$ cat config.mk
export PLATFORM = ihp-sg13g2
export DESIGN_NAME = instr_load_ctrl_flat
export DESIGN_NICKNAME = d
export VERILOG_FILES = /design/src/rtl/instr_load_if.sv /design/src/rtl/instr_load_ctrl.sv /design/src/flat_wrapper.sv
export SDC_FILE = /design/constraint.sdc
export NUM_CORES = 1
export LEC_CHECK = 0
export ABC_CLOCK_PERIOD_IN_PS = 2200
export BUFFER_PORTS_ARGS = -buffer_cell sg13g2_buf_2
export CORE_UTILIZATION = 50
export DETAILED_ROUTE_END_ITERATION = 16
export PLACE_DENSITY = 0.77
export SLEW_MARGIN = 10
export SYNTH_ARGS = -nofsm -noshare
export SYNTH_HDL_FRONTEND = slang
export SYNTH_SLANG_ARGS = --single-unit
$ cat constraint.sdc
create_clock -name clk -period 2.2 [get_ports clk]
set_input_delay 0.11 -clock clk [delete_from_list [all_inputs] [get_ports clk]]
set_output_delay 0.11 -clock clk [all_outputs]
set_load 0.05 [all_outputs]
$ cat src/rtl/instr_load_if.sv
// rtl/instr_load_if.sv - front panel / checker / pipeline signal bundle for instr_load_ctrl
interface instr_load_if #(
    parameter int NUM_INSTR = 8
);
    localparam int PW = $clog2(NUM_INSTR + 1);

    logic [7:0]             input_val;
    logic                   but_inp;
    logic                   but_check;
    logic                   check_done;
    logic                   run_done;
    logic [8*NUM_INSTR-1:0] instrMemBits;
    logic [PW-1:0]          wr_ptr;
    logic                   check_start;
    logic                   run_en;
    logic [1:0]             state_o;

    modport slave (
        input  input_val, but_inp, but_check, check_done, run_done,
        output instrMemBits, wr_ptr, check_start, run_en, state_o
    );

    modport master (
        output input_val, but_inp, but_check, check_done, run_done,
        input  instrMemBits, wr_ptr, check_start, run_en, state_o
    );
endinterface

$ cat src/rtl/instr_load_ctrl.sv
// rtl/instr_load_ctrl.sv - button-driven instruction loader sequencing LOAD/CHECK/RUN/DONE
module instr_load_ctrl #(
    parameter int NUM_INSTR = 8,
    parameter int DB_CYCLES = 4
) (
    input  logic         clk,
    input  logic         rst,
    instr_load_if.slave  bus
);
    localparam int W  = 8 * NUM_INSTR;
    localparam int PW = $clog2(NUM_INSTR + 1);
    localparam int CW = $clog2(DB_CYCLES) + 1;
    localparam logic [PW-1:0] LAST = PW'(NUM_INSTR - 1);
    localparam logic [PW-1:0] FULL = PW'(NUM_INSTR);

    typedef enum logic [1:0] {
        S_LOAD  = 2'd0,
        S_CHECK = 2'd1,
        S_RUN   = 2'd2,
        S_DONE  = 2'd3
    } state_t;

    // Index 0 is the load button, index 1 the check button.
    logic [1:0]    w_raw;
    logic [1:0]    r_sync1;
    logic [1:0]    r_sync2;
    logic [1:0]    r_acc;
    logic [1:0]    r_prev;
    logic [CW-1:0] r_cnt [2];

    state_t        r_state;
    logic [W-1:0]  r_image;
    logic [PW-1:0] r_wr_ptr;
    logic          r_check_start;
    logic          r_run_en;

    logic          w_load_ev;
    logic          w_check_ev;
    logic [W-1:0]  w_slot;

    assign w_raw      = {bus.but_check, bus.but_inp};
    assign w_load_ev  = r_acc[0] ^ r_prev[0];
    assign w_check_ev = r_acc[1] & ~r_prev[1];
    // Unwritten slots are always zero, so OR-ing the shifted byte is a slot write.
    assign w_slot     = W'(bus.input_val) << {r_wr_ptr, 3'b000};

    always_ff @(posedge clk or posedge rst) begin
        if (rst) begin
            r_sync1 <= '0;
            r_sync2 <= '0;
            r_acc   <= '0;
            r_prev  <= '0;
            for (int b = 0; b < 2; b++) begin
                r_cnt[b] <= '0;
            end
        end else begin
            r_sync1 <= w_raw;
            r_sync2 <= r_sync1;
            r_prev  <= r_acc;
            for (int b = 0; b < 2; b++) begin
                if (r_sync2[b] == r_acc[b]) begin
                    r_cnt[b] <= '0;
                end else if (r_cnt[b] == CW'(DB_CYCLES - 1)) begin
                    r_acc[b] <= r_sync2[b];
                    r_cnt[b] <= '0;
                end else begin
                    r_cnt[b] <= r_cnt[b] + 1'b1;
                end
            end
        end
    end

    always_ff @(posedge clk or posedge rst) begin
        if (rst) begin
            r_state       <= S_LOAD;
            r_image       <= '0;
            r_wr_ptr      <= '0;
            r_check_start <= 1'b0;
            r_run_en      <= 1'b0;
        end else begin
            r_check_start <= 1'b0;
            case (r_state)
                S_LOAD: begin
                    if (w_load_ev && r_wr_ptr != FULL) begin
                        r_image  <= r_image | w_slot;
                        r_wr_ptr <= r_wr_ptr + 1'b1;
                    end
                    // A same-cycle load counts toward the non-empty requirement.
                    if ((w_load_ev && r_wr_ptr == LAST) ||
                        (w_check_ev && (r_wr_ptr != '0 || w_load_ev))) begin
                        r_state       <= S_CHECK;
                        r_check_start <= 1'b1;
                    end
                end
                S_CHECK: begin
                    if (bus.check_done) begin
                        r_state  <= S_RUN;
                        r_run_en <= 1'b1;
                    end
                end
                S_RUN: begin
                    if (bus.run_done) begin
                        r_state  <= S_DONE;
                        r_run_en <= 1'b0;
                    end
                end
                S_DONE: begin
                    if (w_load_ev) begin
                        r_state  <= S_LOAD;
                        r_image  <= '0;
                        r_wr_ptr <= '0;
                    end
                end
                default: r_state <= S_LOAD;
            endcase
        end
    end

    assign bus.instrMemBits = r_image;
    assign bus.wr_ptr       = r_wr_ptr;
    assign bus.check_start  = r_check_start;
    assign bus.run_en       = r_run_en;
    assign bus.state_o      = r_state;
endmodule

$ cat src/flat_wrapper.sv
// flat-port wrapper written by rule: the top's interface ports become plain ports
module instr_load_ctrl_flat 
#(
    parameter int NUM_INSTR = 8,
    parameter int DB_CYCLES = 4
)
  (clk, rst, bus_input_val, bus_but_inp, bus_but_check, bus_check_done, bus_run_done, bus_instrMemBits, bus_wr_ptr, bus_check_start, bus_run_en, bus_state_o);
  instr_load_if #(.NUM_INSTR(NUM_INSTR)) bus_i ();
  input  logic clk;
  input  logic rst;
  input wire logic [$bits(bus_i.input_val)-1:0] bus_input_val;
  input wire logic [$bits(bus_i.but_inp)-1:0] bus_but_inp;
  input wire logic [$bits(bus_i.but_check)-1:0] bus_but_check;
  input wire logic [$bits(bus_i.check_done)-1:0] bus_check_done;
  input wire logic [$bits(bus_i.run_done)-1:0] bus_run_done;
  output wire logic [$bits(bus_i.instrMemBits)-1:0] bus_instrMemBits;
  output wire logic [$bits(bus_i.wr_ptr)-1:0] bus_wr_ptr;
  output wire logic [$bits(bus_i.check_start)-1:0] bus_check_start;
  output wire logic [$bits(bus_i.run_en)-1:0] bus_run_en;
  output wire logic [$bits(bus_i.state_o)-1:0] bus_state_o;
  assign bus_i.input_val = bus_input_val;
  assign bus_i.but_inp = bus_but_inp;
  assign bus_i.but_check = bus_but_check;
  assign bus_i.check_done = bus_check_done;
  assign bus_i.run_done = bus_run_done;
  assign bus_instrMemBits = bus_i.instrMemBits;
  assign bus_wr_ptr = bus_i.wr_ptr;
  assign bus_check_start = bus_i.check_start;
  assign bus_run_en = bus_i.run_en;
  assign bus_state_o = bus_i.state_o;
  instr_load_ctrl #(.NUM_INSTR(NUM_INSTR), .DB_CYCLES(DB_CYCLES)) u_core (.clk(clk), .rst(rst), .bus(bus_i));
endmodule
## Word level (Yosys, flattened, before mapping)

Index checks and enable logic that the tools add are counted.

- $add $sub $neg: 3
- Multiply operators: 0
- Divide/modulo/power cells: 0
- Magnitude comparators: 0
- Equal/unequal tests: 14
- Shift-type cells: 1
- Mux-type cells: 20
- Bitwise gates (word level): 6
- Reductions and logical operators: 14

Operator list:

| kind | count |
|---|---|
| 2-to-1 mux 64 bit | 2 |
| one-hot mux 64 bit (2 select lines) | 1 |
| bitwise OR 64 bit | 1 |
| << shifter 8 x 7 -> 64 bit | 1 |
| 2-to-1 mux 3 bit | 4 |
| 2-to-1 mux 2 bit | 4 |
| 2-to-1 mux 4 bit | 2 |
| one-hot mux 2 bit (4 select lines) | 1 |
| one-hot mux 4 bit (2 select lines) | 1 |
| adder 3 x 1 -> 3 bit (second input constant) | 2 |
| equality test 3 x 2 -> 1 bit (second input constant) | 2 |
| inequality test 2 x 1 -> 1 bit (second input constant) | 3 |
| AND reduction 3 bit | 2 |
| adder 4 x 1 -> 4 bit (second input constant) | 1 |
| equality test 2 bit (second input constant) | 2 |
| equality test 4 x 3 -> 1 bit (second input constant) | 1 |
| 2-to-1 mux 1 bit | 4 |
| inequality test 2 bit (second input constant) | 2 |
| inequality test 4 bit (second input constant) | 1 |
| AND reduction 2 bit | 2 |
| AND reduction 4 bit | 1 |
| nonzero test 2 bit | 2 |
| nonzero test 4 bit | 1 |
| logical AND 1 bit | 3 |
| 8 further kinds | 12 |

- Register bits after elaboration: 86
- Bits in latches: 0
- Bits in writable memories: 0
- Memory bits (read-only): 0
- Output and inout bits: 72
- Memories kept: 0

## Logic depth before layout (Yosys ltp)

Gate-level depths: netlist (run 1).

- Depth in word-level cells: 6
- Depth in mapped cells: 6
- Mapped depth without buffers: 4

## Worst setup path after synthesis (run 1)

OpenSTA, ideal clock, no wires.

- Path kind: register to register
- Start: reg u_core.r_state[0], in the netlist u_core.bus.state_o[0]
- End: reg u_core.r_image[56], in the netlist u_core.bus.instrMemBits[56]
- Library setup time: 0.123 ns
- Arrival time: 1.155 ns
- Required time: 2.077 ns
- Setup slack: 0.922 ns
- Cell stages (with the launch flop): 6
- Period minus slack after synthesis: 1.278 ns
- Path through: dfrbpq_1 buf_2 xor2_1 nor4_2 a21oi_1 nor2_1

- Longest elaborated chain between the ends: 3
- Elaborated cells on any way between the ends: 7
- Classes of those cells: eq/ne (3); mux (1); reduce/logical (3)

Ends and longest elaborated chain:

| item | RTL line | source |
|---|---|---|
| from (decl) | instr_load_ctrl.sv:31 | `state_t r_state;` |
| from (signal assigned) | instr_load_ctrl.sv:75 | `r_state <= S_LOAD;` |
| from (signal assigned) | instr_load_ctrl.sv:91 | `r_state <= S_CHECK;` |
| from (signal assigned) | instr_load_ctrl.sv:97 | `r_state <= S_RUN;` |
| equality test 2 bit / zero test 2 bit (equally long branches) | instr_load_ctrl.sv:82 | `case (r_state)` |
| inequality test 2 x 1 -> 1 bit (no line) / nonzero test 2 bit (equally long branches) | -- |  |
| AND reduction 3 bit (no line) | -- |  |
| to (signal assigned) | instr_load_ctrl.sv:85 | `r_image <= r_image \| w_slot;` |
| to (decl) | instr_load_ctrl.sv:32 | `logic [W-1:0] r_image;` |

Parallel ways exist; a longest one is shown, timed or not.
A chain may end at the register's enable or synchronous reset.

## Worst setup path in the final report (run 1)

- Start: reg u_core.r_acc[0]
- End: reg u_core.r_image[41], in the netlist u_core.bus.instrMemBits[41]

- Longest elaborated chain between the ends: 4
- Elaborated cells on any way between the ends: 5
- Classes of those cells: eq/ne (2); bitwise (1); reduce/logical (2)

Ends and longest elaborated chain:

| item | RTL line | source |
|---|---|---|
| from (decl) | instr_load_ctrl.sv:27 | `logic [1:0] r_acc;` |
| from (signal, indexed assignment) | instr_load_ctrl.sv:64 | `r_acc[b] <= r_sync2[b];` |
| bitwise XOR 1 bit * | instr_load_ctrl.sv:42 | `assign w_load_ev = r_acc[0] ^ r_prev[0];` |
| logical AND 1 bit | instr_load_ctrl.sv:84 | `if (w_load_ev && r_wr_ptr != FULL) begin` |
| inequality test 2 x 1 -> 1 bit (no line) | -- |  |
| AND reduction 3 bit (no line) * | -- |  |

Mark *: on every way between the ends. The rest lies on a longest branch, timed or not.

==> impl.org, run 1 <==
** Clocking
- Maximum clock path buffer count :: 2
- Sink count of the clock tree :: between 80 and 90
- The number of gates resized after CTS was 0.
- Skew-Pair Late Insertion Delay :: 340 ps
- Clock-pin slew was measured on the worst setup and hold paths at ~30 ps.
- CTS HTree Levels :: 4
- TritonCTS clock tree :: built
- CTS Buf Count :: 17
- Clk root buf :: sg13g2_buf_4

** Setup path
- Kind of critical path :: flop to flop
- Register-to-register path setup slack :: 730 ps
- Endpoint arrival time on the critical path :: approximately 1700 ps
- The worst setup path is captured at a flop.
- STA classifies the critical path startpoint as a flop.
- Largest fanout of any net on the critical path :: 8
- Cells on worst reg2reg path :: 5
- The worst register-to-register path begins at u_core.r_acc[0].
- At the worst endpoint, the required time is 2400 ps.
- Terminus of the critical flop-to-flop path :: u_core.bus.instrMemBits[41]

** Power
- The analysis attributes to net switching a power of 2.04 mW.
- Share of power burned in the clock network :: 0.159
- Sequential power share :: 0.510
- Pwr dens :: 787 mW/mm2
- VDD IR-drop max :: 6.94 mV
- Switching part of the total power :: 0.339
- The internal portion of the total power is 3.99 mW.
- In this run the static leakage power is 330 nW.
- Logic pwr share :: 0.331

** Route
- Average routed wire per standard cell :: around 29 um
- The first detailed-routing pass ran for 4 iterations.
- Ratio of routed vias to standard cells :: just over 6
- For this run, design rule violations remaining after detail routing come to 0.
- The routed design has 12.7 mm of wire.
- Count of vias placed by the detailed router :: about 2.8k
- The first routing iteration left 128 violations.
- DRT antenna net count :: 0

** GRT
- Entering global routing, the biggest net connects 17 pins.
- Wire length of the first global-routing pass :: 19.9 mm
- Antenna violations before repair :: 0
- Total global routing track utilization :: 0.0831
- GRT overflow :: 0
- Vias in the first global route :: 2,859

** Die
- From bottom edge to top edge, the die measures approximately 150 um.
- The die covers ~0.022 mm2.
- The die is approximately 150 um wide.
- For this configuration, the core starts out at a cell density of 0.512.
- Number of placement rows :: 29
- Total core area :: 0.0122 mm2
- For this design the top-level I/O count stands at 86.
- Tapcells :: 0

** Min path
- The worst hold path passes through 3 cells.
- The startpoint identified for the worst hold timing path is bus_input_val[2].
- Worst min-delay path category :: input port to flop
- The worst hold path terminates at u_core.bus.instrMemBits[2].

** Place
- Half-perimeter wire length of the detailed placement result :: 9.45 mm
- In this run the cell area measured after placement is 0.00716 mm2.
- PortBufs :: 85
- Weighted congestion at the end of routability-driven global placement :: 0.510

** Logic synthesis
- Count of warnings emitted by yosys :: 1
- Syn nets :: 322
- The biggest area contributor in the post-synthesis netlist is sg13g2_dfrbpq_1.
- Cells after synthesis :: a little over 300
- Synthesized area divided by synthesized cell count :: a little over 20 um2
- Register area share after synthesis :: 0.674
- Cell with the most instances after synthesis :: sg13g2_dfrbpq_1
- Top-area cell type share of the netlist area :: 0.674
- Ranking of synthesized cells by area :: sg13g2_dfrbpq_1 67%, sg13g2_a21oi_1 8.1%, sg13g2_nor2_1 7.3%
- Seq cells post-synth :: 86
- For this run, the leading register cell type out of synthesis is sg13g2_dfrbpq_1.
- After synthesis the cells add up to around 0.0062 mm2.
- Number of distinct library cell variants in the gate-level netlist after synthesis :: 25
- Counting instances in the post-synthesis netlist gives the leading cell types as 86 x sg13g2_dfrbpq_1, 63 x sg13g2_nor2_1, 56 x sg13g2_a21oi_1.

** Cells and area
- Layout net count :: 450
- Area growth from synthesis to final layout :: 22.7%
- Finished Cell Area :: 0.00767 mm2
- Fill cell total of the finished layout :: 617
- N_diodes :: 0
- Share of final-layout standard cells stronger than drive strength 1 :: 0.252

** STA
- Fraction of the cycle the final worst path needs :: 0.669
- Post-Route Setup TNS :: 0 ps
- The routed design could run at a clock period as short as 1470 ps.
- For the final database, setup skew stands at approximately 7.7 ps.
- Final hold violations :: 0
- The final max-slew violation count was 0.
- Setup violations remaining at the end of the flow were counted as 0.
- The max-fanout violation count is 1.
- At the pin with the least slew margin, the transition time is 440 ps.
- Slew headroom :: 0.824
- For this run, the top clock speed supported by timing is between 600 and 700 MHz.
- RSZ-0062 raised after global routing :: false

** Job
- Max-capacitance violation count :: 0

** Outcome
- The final reports fail on fanout limit.
- Status :: complete, but fails checks
[cell families (layout without fill, tap and decap cells)]
kind of cell           count (synthesis)  after routing  share of synthesized area
multiplexers                           3              3                    0.00871
flip-flops                            86             86                      0.674
XOR/XNOR                               7              7                     0.0163
buffers and inverters                 31            167                     0.0325
AND/OR/NAND/NOR                       99             99                      0.142
AO/OA/AOI/OAI                         82             82                      0.126
[registers in the layout, indices dropped and copies added, names as in the netlist]
signal and flops:
u_core.bus.run_en 1, u_core.r_acc 2, u_core.r_prev 2, u_core.bus.check_start 1, u_core.bus.state_o 2, u_core.bus.wr_ptr 4
u_core.r_cnt 6, u_core.bus.instrMemBits 64, u_core.r_sync2 2, u_core.r_sync1 2
[final cells by class]
class                   instances  area (um2)  area share
repair buffers                122        1080       0.141
inverters                      18        98.0      0.0128
clock inverters                10        54.4     0.00710
clock buffers                  17         392      0.0511
multi-input cells             191        1830       0.239
flip-flops and latches         86        4210       0.549
[routing by layer]
| metal | share of wire | GRT usage | vias up | routed length [um] |
|---|---|---|---|---|
| Metal5 | 0.00039 | 0 | - | 5 |
| Metal4 | 0.026 | 0 | 2 | 332 |
| Metal3 | 0.46 | 0.133 | 64 | 5790 |
| Metal2 | 0.52 | 0.208 | 1312 | 6590 |
| Metal1 | - | - | 1389 | - |
[timing repair]
action                                 in CTS  in global routing
endpoints found under the hold margin       4                  2
setup buffers                               0                  0
hold buffers                                3                  1
[stage by stage]
stage / std cells / setup slack [ps] / hold slack [ps] / power (mW) / util
final: 444 / 728 / 34.2 / 6.03 / 0.628
after global routing: 444 / 571 / 9.21 / 6.31 / 0.628
after CTS: 443 / 743 / 19.5 / 6.05 / 0.627
after detailed placement: 413 / 802 / 184 / 5.09 / 0.586
after global placement: 413 / 834 / 184 / 5.04 / 0.586
after floorplan: 308 / 394 / 142 / 4.47 / -
[worst max-delay path: stages, from the launching register on]
cell             delay, ps
sg13g2_dfrbpq_1        240
sg13g2_xnor2_1         200
sg13g2_buf_1           200
sg13g2_nor4_2          420
sg13g2_a21oi_1         180
sg13g2_nor2_1           90
[power groups by stage]
stage | logic [mW] | clock network [mW] | registers [mW]
after floorplan | 0.657 | 0 | 3.82
after global placement | 1.95 | 0 | 3.09
after detailed placement | 1.99 | 0 | 3.10
after CTS | 2.01 | 0.969 | 3.08
after global routing | 2.15 | 1.04 | 3.12
final | 2.00 | 0.959 | 3.07
[worst max path at each step]
stage,slack (ps),from,cells after the start,end
final,730,u_core.r_acc[0],5,u_core.bus.instrMemBits[41]
after global routing,570,u_core.r_acc[0],5,u_core.bus.instrMemBits[41]
after CTS,740,u_core.r_acc[0],5,u_core.bus.instrMemBits[41]
after detailed placement,800,u_core.r_acc[0],5,u_core.bus.instrMemBits[41]
after global placement,830,u_core.bus.wr_ptr[0],5,u_core.bus.instrMemBits[56]
after floorplan,390,rst,1,u_core.bus.check_start
[layout by cell type, fill, tap and decap left out]
| cell type | count |
|---|---|
| sg13g2_dlygate4sd3_1 | 4 |
| sg13g2_nand2_1 | 9 |
| sg13g2_nor2b_1 | 1 |
| sg13g2_inv_1 | 28 |
| sg13g2_a21o_1 | 2 |
| sg13g2_nor4_1 | 1 |
| sg13g2_buf_1 | 31 |
| sg13g2_nor2_1 | 63 |
| sg13g2_a221oi_1 | 1 |
| sg13g2_buf_8 | 16 |
| sg13g2_xor2_1 | 2 |
| sg13g2_nand2b_1 | 6 |
| sg13g2_or2_1 | 4 |
| sg13g2_o21ai_1 | 5 |
| sg13g2_nor3_1 | 2 |
| sg13g2_or4_1 | 1 |
| sg13g2_nor4_2 | 8 |
| sg13g2_and3_1 | 1 |
| sg13g2_xnor2_1 | 5 |
| sg13g2_buf_4 | 1 |
| sg13g2_buf_2 | 87 |
| sg13g2_or3_1 | 2 |
| sg13g2_a21oi_1 | 56 |
| sg13g2_nand3_1 | 1 |
| sg13g2_a22oi_1 | 18 |
| sg13g2_mux2_1 | 3 |
| sg13g2_dfrbpq_1 | 86 |
Note: power is estimated with default switching activity, not from simulation.
==> run 2: changes to the inputs <==
--- a/config.mk
+++ b/config.mk
@@ -5,9 +5,9 @@
 export SDC_FILE = /design/constraint.sdc
 export NUM_CORES = 1
 export LEC_CHECK = 0
-export ABC_CLOCK_PERIOD_IN_PS = 2200
+export ABC_CLOCK_PERIOD_IN_PS = 1200
 export BUFFER_PORTS_ARGS = -buffer_cell sg13g2_buf_2
-export CORE_UTILIZATION = 50
+export CORE_UTILIZATION = 48
 export DETAILED_ROUTE_END_ITERATION = 16
 export PLACE_DENSITY = 0.77
 export SLEW_MARGIN = 10
==> constraint.sdc (replaced) <==
create_clock -name clk -period 1.2 [get_ports clk]
set_input_delay 0.06 -clock clk [delete_from_list [all_inputs] [get_ports clk]]
set_output_delay 0.06 -clock clk [all_outputs]
set_load 0.05 [all_outputs]
==> run 2 against run 1 <==
Compared with the run above: the flow still finishes with violations (fanout limit); clock power is 88% higher; utilization rose by 1.5 points; wire length is 1.3% lower; register-to-register slack lost 670 ps; first-iteration DRC count increased by 18%; critical path type unchanged; critical endpoint is now u_core.bus.instrMemBits[48]; highest routed layer is now Metal4.
==> impl.org, run 2 (synthesis results as in run 1) <==
** Outcome
- Status: complete, but fails checks (unchanged).
- Failing checks: fanout limit (unchanged).

** Route
- Ratio of routed vias to standard cells :: 5.75 (was 6.23)
- Total detailed-routing wirelength :: 12.6 mm (was 12.7 mm)
- The vias after detailed routing is 2,726 (was 2,767).
- The detailed-routing wirelength on Metal2 came to 7.17 mm (was 6.59 mm).
- The first-pass iteration count of the detailed router is 4 (unchanged).
- The Metal3 wirelength from detailed routing is 5.29 mm (was 5.79 mm).
- The average routed wire per standard cell came to 26.5 um (was 28.7 um).
- DRC violation count after routing :: 0 (unchanged)
- The first-iteration detailed-routing DRC count was 151 (was 128).
- DRT antenna net count :: 0 (unchanged)
- Metal4 Wirelength :: 106 um (was 332 um)

** GRT
- The total congestion overflow was 0 (unchanged).
- The wire length of the first global-routing pass came to 19.9 mm (about the same).
- The combined global-route utilization of all metal layers is 0.0798 (was 0.0831).
- Antenna violations before repair :: 0 (unchanged)
- Largest net degree at the start of global routing :: 17 (unchanged)
- The via count of the first global-routing pass is 2,908 (was 2,859).

** Setup path
- The largest fanout on the critical path was 8 (unchanged).
- The most numerous cell type found on the critical path is sg13g2_buf_2.
- The startpoint type of the worst setup path was a flop (unchanged).
- Library cell contributing the largest single delay on the critical path :: sg13g2_dfrbpq_1 (was sg13g2_nor4_2)
- Critical path data required time :: 1410 ps (was 2400 ps)
- Kind of critical path :: flop to flop (unchanged)
- Cells traversed along the worst timing path: xnor2_1 > buf_2 > nor4_2 > buf_2 > a21oi_1 > nor2_1 (was xnor2_1 > buf_1 > nor4_2 > a21oi_1 > nor2_1).
- Endpoint arrival time on the critical path :: 1350 ps (was 1680 ps)
- Worst path bufs/invs :: 2 (was 1)
- Worst setup EP type :: flop (unchanged)
- The family with the most delay on the worst path was buffers and inverters (was simple AND/OR/NAND/NOR gates).
- Slowest Stage Delay on Critical Path :: 220 ps (was 420 ps)

** Cells and area
- The final net count came to 475 (was 450).
- Post-route insts no fill :: 474 (was 444)
- Fill cell total of the finished layout :: 608 (was 617)
- The most common library cell in the layout ignoring fill and taps is sg13g2_buf_2 (unchanged).
- N_diodes :: 0 (unchanged)
- Most frequent cells in the layout: 97 x sg13g2_buf_2, 83 x sg13g2_dfrbpq_1, 63 x sg13g2_nor2_1, 56 x sg13g2_a21oi_1, 39 x sg13g2_buf_1 (was 87 x sg13g2_buf_2, 86 x sg13g2_dfrbpq_1, 63 x sg13g2_nor2_1, 56 x sg13g2_a21oi_1, 31 x sg13g2_buf_1).
- The share of post-route cells with drive strength above 1 was 0.272 (was 0.252).
- The flip-flop count of the largest register, all copies and words added is 64 (unchanged).
- The post-synthesis to final-layout area growth was 28.4% (was 22.7%).

** STA
- Finish-stage setup viols :: 0 (unchanged)
- The number of hold violations in the final report came to 0 (unchanged).
- Tightest Pin Transition :: 368 ps (was 440 ps)
- The final max-slew violation count was 0 (unchanged).
- The setup TNS was 0 ps (unchanged).
- Post-layout minimum cycle time :: 1140 ps (was 1470 ps)
- The maximum clock frequency came to 878 MHz (was 679 MHz).
- The clock tree skew after final layout is 3.30 ps (was 7.69 ps).
- Slew headroom :: 0.853 (was 0.824)
- The max-fanout violation count is 1 (unchanged).
- The worst-case hold slack is 184 ps (was 34.2 ps).
- Fraction of the cycle the final worst path needs :: 0.949 (was 0.669)
- RSZ-0062 raised after global routing :: false (unchanged)

** Die
- The number of well-tap cells placed was 0 (unchanged).
- The number of placed I/O pins was 86 (unchanged).
- The placeable core area came to 0.0125 mm2 (was 0.0122 mm2).
- Number of placement rows :: 29 (unchanged)
- The vertical die dimension is 149 um (was 147 um).
- Die width :: 149 um (was 147 um)
- Die Footprint :: 0.0222 mm2 (was 0.0215 mm2)
- The initial core utilization is 0.501 (was 0.512).

** Power
- Static leakage :: 329 nW (was 330 nW)
- Switching power :: 3.75 mW (was 2.04 mW)
- Share of power burned in the clock network :: 0.160 (was 0.159)
- VDD IR-drop max :: 14.0 mV (was 6.94 mV)
- The power per cell area was 1400 mW/mm2 (was 787 mW/mm2).
- The relative contribution of combinational cells to total power came to 0.333 (was 0.331).
- The internal cell power was 7.48 mW (was 3.99 mW).
- Switching part of the total power :: 0.334 (was 0.339)
- Sequential power share :: 0.506 (was 0.510)

** Min path
- Worst min-delay path category :: input port to flop (unchanged)

** Place
- The routability congestion estimate was 0.507 (was 0.510).
- PortBufs :: 85 (unchanged)
- The post-DP HPWL is 9.63 mm (was 9.45 mm).
- Number of cells after detailed placement :: 428 (was 413)

** Clocking
- CTS HTree Levels :: 4 (unchanged)
- Clk root buf :: sg13g2_buf_4 (unchanged)
- The total clock buffers created by CTS was 17 (unchanged).
- The clock slew at the register clock pins of the worst setup and hold paths came to 40 ps (was 30 ps).
- Maximum clock path buffer count :: 2 (unchanged)
- Skew-Pair Late Insertion Delay :: 330 ps (was 340 ps)
- The CTS tree is built (unchanged).
- Sink count of the clock tree :: 86 (unchanged)

** Job
- The reported max-cap violation count was 0 (unchanged).
==> run 2: cell types whose count changed in the layout (fill, tap and decap cells not counted), sizes merged <==
cell | before | now
dlygate4sd3 | 4 | 13
buf | 135 | 156
==> run 2: path summary, 6_finish.rpt <==
kind,start,slack (ps),end,depth (start not counted)
setup / recovery,u_core.r_acc[0],60,u_core.bus.instrMemBits[48],6
hold / removal,bus_but_check,180,u_core.r_sync1[1],2
setup reg to reg,u_core.r_acc[0],60,u_core.bus.instrMemBits[48],6
hold reg to reg,u_core.r_sync1[1],190,u_core.r_sync2[1],0
max in group asynchronous,rst,410,u_core.bus.instrMemBits[30],5
min in group asynchronous,rst,360,u_core.r_cnt[5],3
==> run 2: per-stage QoR <==
| stage | utilization | power, mW | cell area (um2) | setup WS, ps |
|---|---|---|---|---|
| 6_report | 0.644 | 11.2 | 8030 | 61.5 |
| 5_1_grt | 0.644 | 11.8 | 8030 | 1.52 |
| 3_5_place_dp | 0.586 | 9.45 | 7310 | 30.1 |
| 3_3_place_gp | 0.586 | 9.34 | 7310 | 120 |
| 2_1_floorplan | - | 8.20 | 6260 | 10.0 |
| 4_1_cts | 0.642 | 11.3 | 8010 | 14.4 |
==> run 2: area by class of cell <==
type	count	area, um2	area share
flip-flops and latches	86	4220	0.526
clock buffers	22	428	0.0534
multi-input cells	191	1830	0.228
clock inverters	10	54.4	0.00678
inverters	18	99.8	0.0124
repair buffers	147	1390	0.173
==> run 2: power by group through the flow <==
stage	Sequential (mW)	Clock, mW	Combinational [mW]
CTS	5.68	1.83	3.76
detailed placement	5.72	0	3.73
global route	5.78	1.96	4.03
finish	5.68	1.80	3.74
floorplan	7.00	0	1.20
global placement	5.71	0	3.64
==> run 2: layer usage <==
layer,share of wire,vias up,track usage
Metal5,0,-,0
Metal4,0.0084,0,0
Metal3,0.42,31,0.121
Metal2,0.57,1249,0.208
Metal1,-,1446,-
==> run 2: timing repair <==
action / CTS / global route
endpoints found under the setup margin: 0 / 26
hold buffers: 13 / 0
setup buffers: 0 / 1
gates resized for setup: 0 / 5
endpoints found under the hold margin: 65 / 0
==> run 2: worst reg2reg max path, stage delays in order (launching register included) <==
cell	delay [ps]
sg13g2_dfrbpq_1	220
sg13g2_xnor2_1	130
sg13g2_buf_2	150
sg13g2_nor4_2	170
sg13g2_buf_2	180
sg13g2_a21oi_1	90
sg13g2_nor2_1	70
==> run 3: changes to the inputs <==
--- a/config.mk
+++ b/config.mk
@@ -10,6 +10,7 @@
 export CORE_UTILIZATION = 48
 export DETAILED_ROUTE_END_ITERATION = 16
 export PLACE_DENSITY = 0.77
+export RECOVER_POWER = 100
 export SLEW_MARGIN = 10
 export SYNTH_ARGS = -nofsm -noshare
 export SYNTH_HDL_FRONTEND = slang
==> run 3 against run 2 <==
Compared with the run above: the flow still finishes with violations (fanout limit); clock power is essentially flat; cell area decreased by 1.9%; sequential cell count unchanged; largest cell class unchanged; largest power group unchanged.
==> impl.org, run 3 (synthesis results as in run 1) <==
** Outcome
- Status :: complete, but fails checks (unchanged)
- Failing checks :: fanout limit (unchanged)

** Die
- Number of placement rows :: 29 (unchanged)
- Die Footprint :: 0.0222 mm2 (unchanged)
- The placeable core area came to 0.0125 mm2 (unchanged).
- Tapcells :: 0 (unchanged)
- The vertical die dimension was 149 um (unchanged).
- The initial core utilization was 0.501 (unchanged).
- Top-level port count :: 86 (unchanged)
- Die width :: 149 um (unchanged)

** Route
- The total wire length after detailed routing was 12.5 mm (was 12.6 mm).
- The via density per instance is 5.75 (about the same).
- DRC violation count after routing :: 0 (unchanged)
- Detailed-routing iteration count for the pre-antenna-repair pass :: 4 (unchanged)
- Average routed wire per standard cell :: 26.5 um (about the same)
- 1st-iter DRT viols :: 156 (was 151)
- Count of vias placed by the detailed router :: 2,725 (was 2,726)
- DRT antenna net count :: 0 (unchanged)

** Place
- Half-perimeter wire length of the detailed placement result :: 9.63 mm (unchanged)
- Dpl cell area :: 0.00731 mm2 (unchanged)
- The routability congestion estimate came to 0.507 (unchanged).
- PortBufs :: 85 (unchanged)

** Setup path
- The cell seen most often among critical-path stages was sg13g2_buf_2 (unchanged).
- Library cell contributing the largest single delay on the critical path :: sg13g2_dfrbpq_1 (unchanged)
- Worst path bufs/invs :: 2 (unchanged)
- The kind of end point of the critical path was a flop (unchanged).
- The delay of the slowest cell on the worst path was 220 ps (about the same).
- Cells traversed along the worst timing path :: xnor2_1 > buf_2 > nor4_2 > buf_2 > a21oi_1 > nor2_1 (unchanged)
- The largest fanout on the critical path is 8 (unchanged).
- The family with the most delay on the worst path was buffers and inverters (unchanged).
- The critical path start-end classification is flop to flop (unchanged).
- Critical path data required time :: 1410 ps (about the same)
- Endpoint arrival time on the critical path :: 1340 ps (was 1350 ps)
- The startpoint type of the worst setup path was a flop (unchanged).

** STA
- Clock Skew :: 3.78 ps (was 3.30 ps)
- Fmax :: 886 MHz (was 878 MHz)
- The final max-slew violation count came to 0 (unchanged).
- Fraction of the cycle the final worst path needs :: 0.941 (was 0.949)
- The post-route minimum period was 1130 ps (was 1140 ps).
- Final hold violations :: 0 (unchanged)
- Post-Route Setup TNS :: 0 ps (unchanged)
- Finish-stage setup viols :: 0 (unchanged)
- The tightest slew margin relative to the limit came to 0.863 (was 0.853).
- Number of max-fanout violations in the final report :: 1 (unchanged)
- The transition time of the tightest slew-check pin is 344 ps (was 368 ps).
- RSZ-0062 raised after global routing: false (unchanged).

** Cells and area
- Area growth from synthesis to final layout :: 25.9% (was 28.4%)
- Most frequent cells in the layout :: 112 x sg13g2_buf_1, 83 x sg13g2_dfrbpq_1, 63 x sg13g2_nor2_1, 56 x sg13g2_a21oi_1, 28 x sg13g2_inv_1 (was 97 x sg13g2_buf_2, 83 x sg13g2_dfrbpq_1, 63 x sg13g2_nor2_1, 56 x sg13g2_a21oi_1, 39 x sg13g2_buf_1)
- Share of final-layout standard cells stronger than drive strength 1 :: 0.112 (was 0.272)
- The flip-flop count of the largest register, all copies and words added came to 64 (unchanged).
- The post-route cell area is 0.00787 mm2 (was 0.00803 mm2).
- N_diodes :: 0 (unchanged)
- Share of the core filled with cells in the final layout :: 0.631 (was 0.644)
- Layout net count :: 475 (unchanged)
- The most common library cell in the layout ignoring fill and taps is sg13g2_buf_1 (was sg13g2_buf_2).

** Power
- The internal cell power is 7.30 mW (was 7.48 mW).
- The total net switching power is 3.73 mW (was 3.75 mW).
- Share of power burned in the clock network :: 0.164 (was 0.160)
- The sequential share of power was 0.514 (was 0.506).
- The switching share of total power came to 0.338 (was 0.334).
- The power per cell area is 1400 mW/mm2 (about the same).
- VDD IR-drop max :: 11.9 mV (was 14.0 mV)
- Static leakage :: 330 nW (was 329 nW)
- The relative contribution of combinational cells to total power was 0.322 (was 0.333).

** Clocking
- The total clock sinks came to 86 (unchanged).
- Clk root buf :: sg13g2_buf_4 (unchanged)
- The clock slew at the register clock pins of the worst setup and hold paths is 40 ps (about the same).
- The CTS tree is built (unchanged).
- The total clock buffers created by CTS was 17 (unchanged).
- Maximum clock path buffer count :: 2 (unchanged)
- CTS HTree Levels :: 4 (unchanged)
- Skew-Pair Late Insertion Delay :: 340 ps (was 330 ps)

** GRT
- GRT overflow :: 0 (unchanged)
- The initial antenna violation count came to 0 (unchanged).
- Total global routing track utilization :: 0.0798 (unchanged)
- The wire length of the first global-routing pass is 19.9 mm (unchanged).
- The largest net degree at the start of global routing is 17 (unchanged).
- The via count of the first global-routing pass was 2,908 (unchanged).

** Job
- Max-capacitance violation count :: 0 (unchanged)

** Min path
- The kind of path behind the tightest hold check is input port to flop (unchanged).
==> run 3: cell types whose count changed in the layout (fill, tap and decap cells not counted) <==
cell / change
sg13g2_nor4_1: +2
sg13g2_buf_2: -73
sg13g2_inv_1: +1
sg13g2_nor4_2: -2
sg13g2_buf_1: +73
sg13g2_inv_2: -1
==> run 3: metal layers <==
metal	up-vias	wire length (um)	track usage
Metal1	1449	-	-
Metal4	0	101	0
Metal2	1249	7170	0.208
Metal3	27	5270	0.121
Metal5	-	0	0
==> run 3: final timing paths <==
check	slack, ps	startpoint	cells past startpoint	endpoint
min in group asynchronous	430	rst	3	u_core.r_cnt[5]
max in group asynchronous	280	rst	5	u_core.bus.instrMemBits[30]
min	180	bus_but_inp	2	u_core.r_sync1[0]
max reg2reg	70	u_core.r_acc[0]	6	u_core.bus.instrMemBits[48]
max	70	u_core.r_acc[0]	6	u_core.bus.instrMemBits[48]
min reg2reg	190	u_core.r_sync1[1]	0	u_core.r_sync2[1]
==> run 3: power by group through the flow <==
stage	Clock (mW)	Combinational (mW)	Sequential [mW]
after floorplan	0	1.20	7.00
after global placement	0	3.64	5.71
after detailed placement	0	3.73	5.72
after CTS	1.83	3.76	5.68
after global routing	1.96	3.84	5.76
final	1.81	3.55	5.67
==> run 3: metrics by stage <==
step / total power, mW / worst slack [ps] / hold WS (ps) / std cells
CTS: 11.3 / 14.4 / 170 / 473
detailed placement: 9.45 / 30.1 / 152 / 428
global placement: 9.34 / 120 / 151 / 428
finish: 11.0 / 70.9 / 184 / 474
floorplan: 8.20 / 10.0 / 92.2 / 308
global route: 11.6 / 6.78 / 167 / 474
==> run 3: layout make-up <==
class                           instances  area [um2]
Clock inverter                         10        54.4
Timing Repair Buffer                  147        1260
Inverter                               18        98.0
Sequential cell                        86        4220
Fill cell                             645        4600
Clock buffer                           22         428
Multi-Input combinational cell        191        1810
==> run 3: timing repair <==
| action | CTS | global route |
|---|---|---|
| setup endpoints to repair | 0 | 26 |
| resized for setup | 0 | 5 |
| setup buffers | 0 | 1 |
| hold buffers | 13 | 0 |
| endpoints found under the hold margin | 65 | 0 |
==> run 3: worst register-to-register path: stages, from the launching register on <==
cell	delay, ps
sg13g2_dfrbpq_1	220
sg13g2_xnor2_1	130
sg13g2_buf_2	140
sg13g2_nor4_2	170
sg13g2_buf_2	180
sg13g2_a21oi_1	90
sg13g2_nor2_1	70
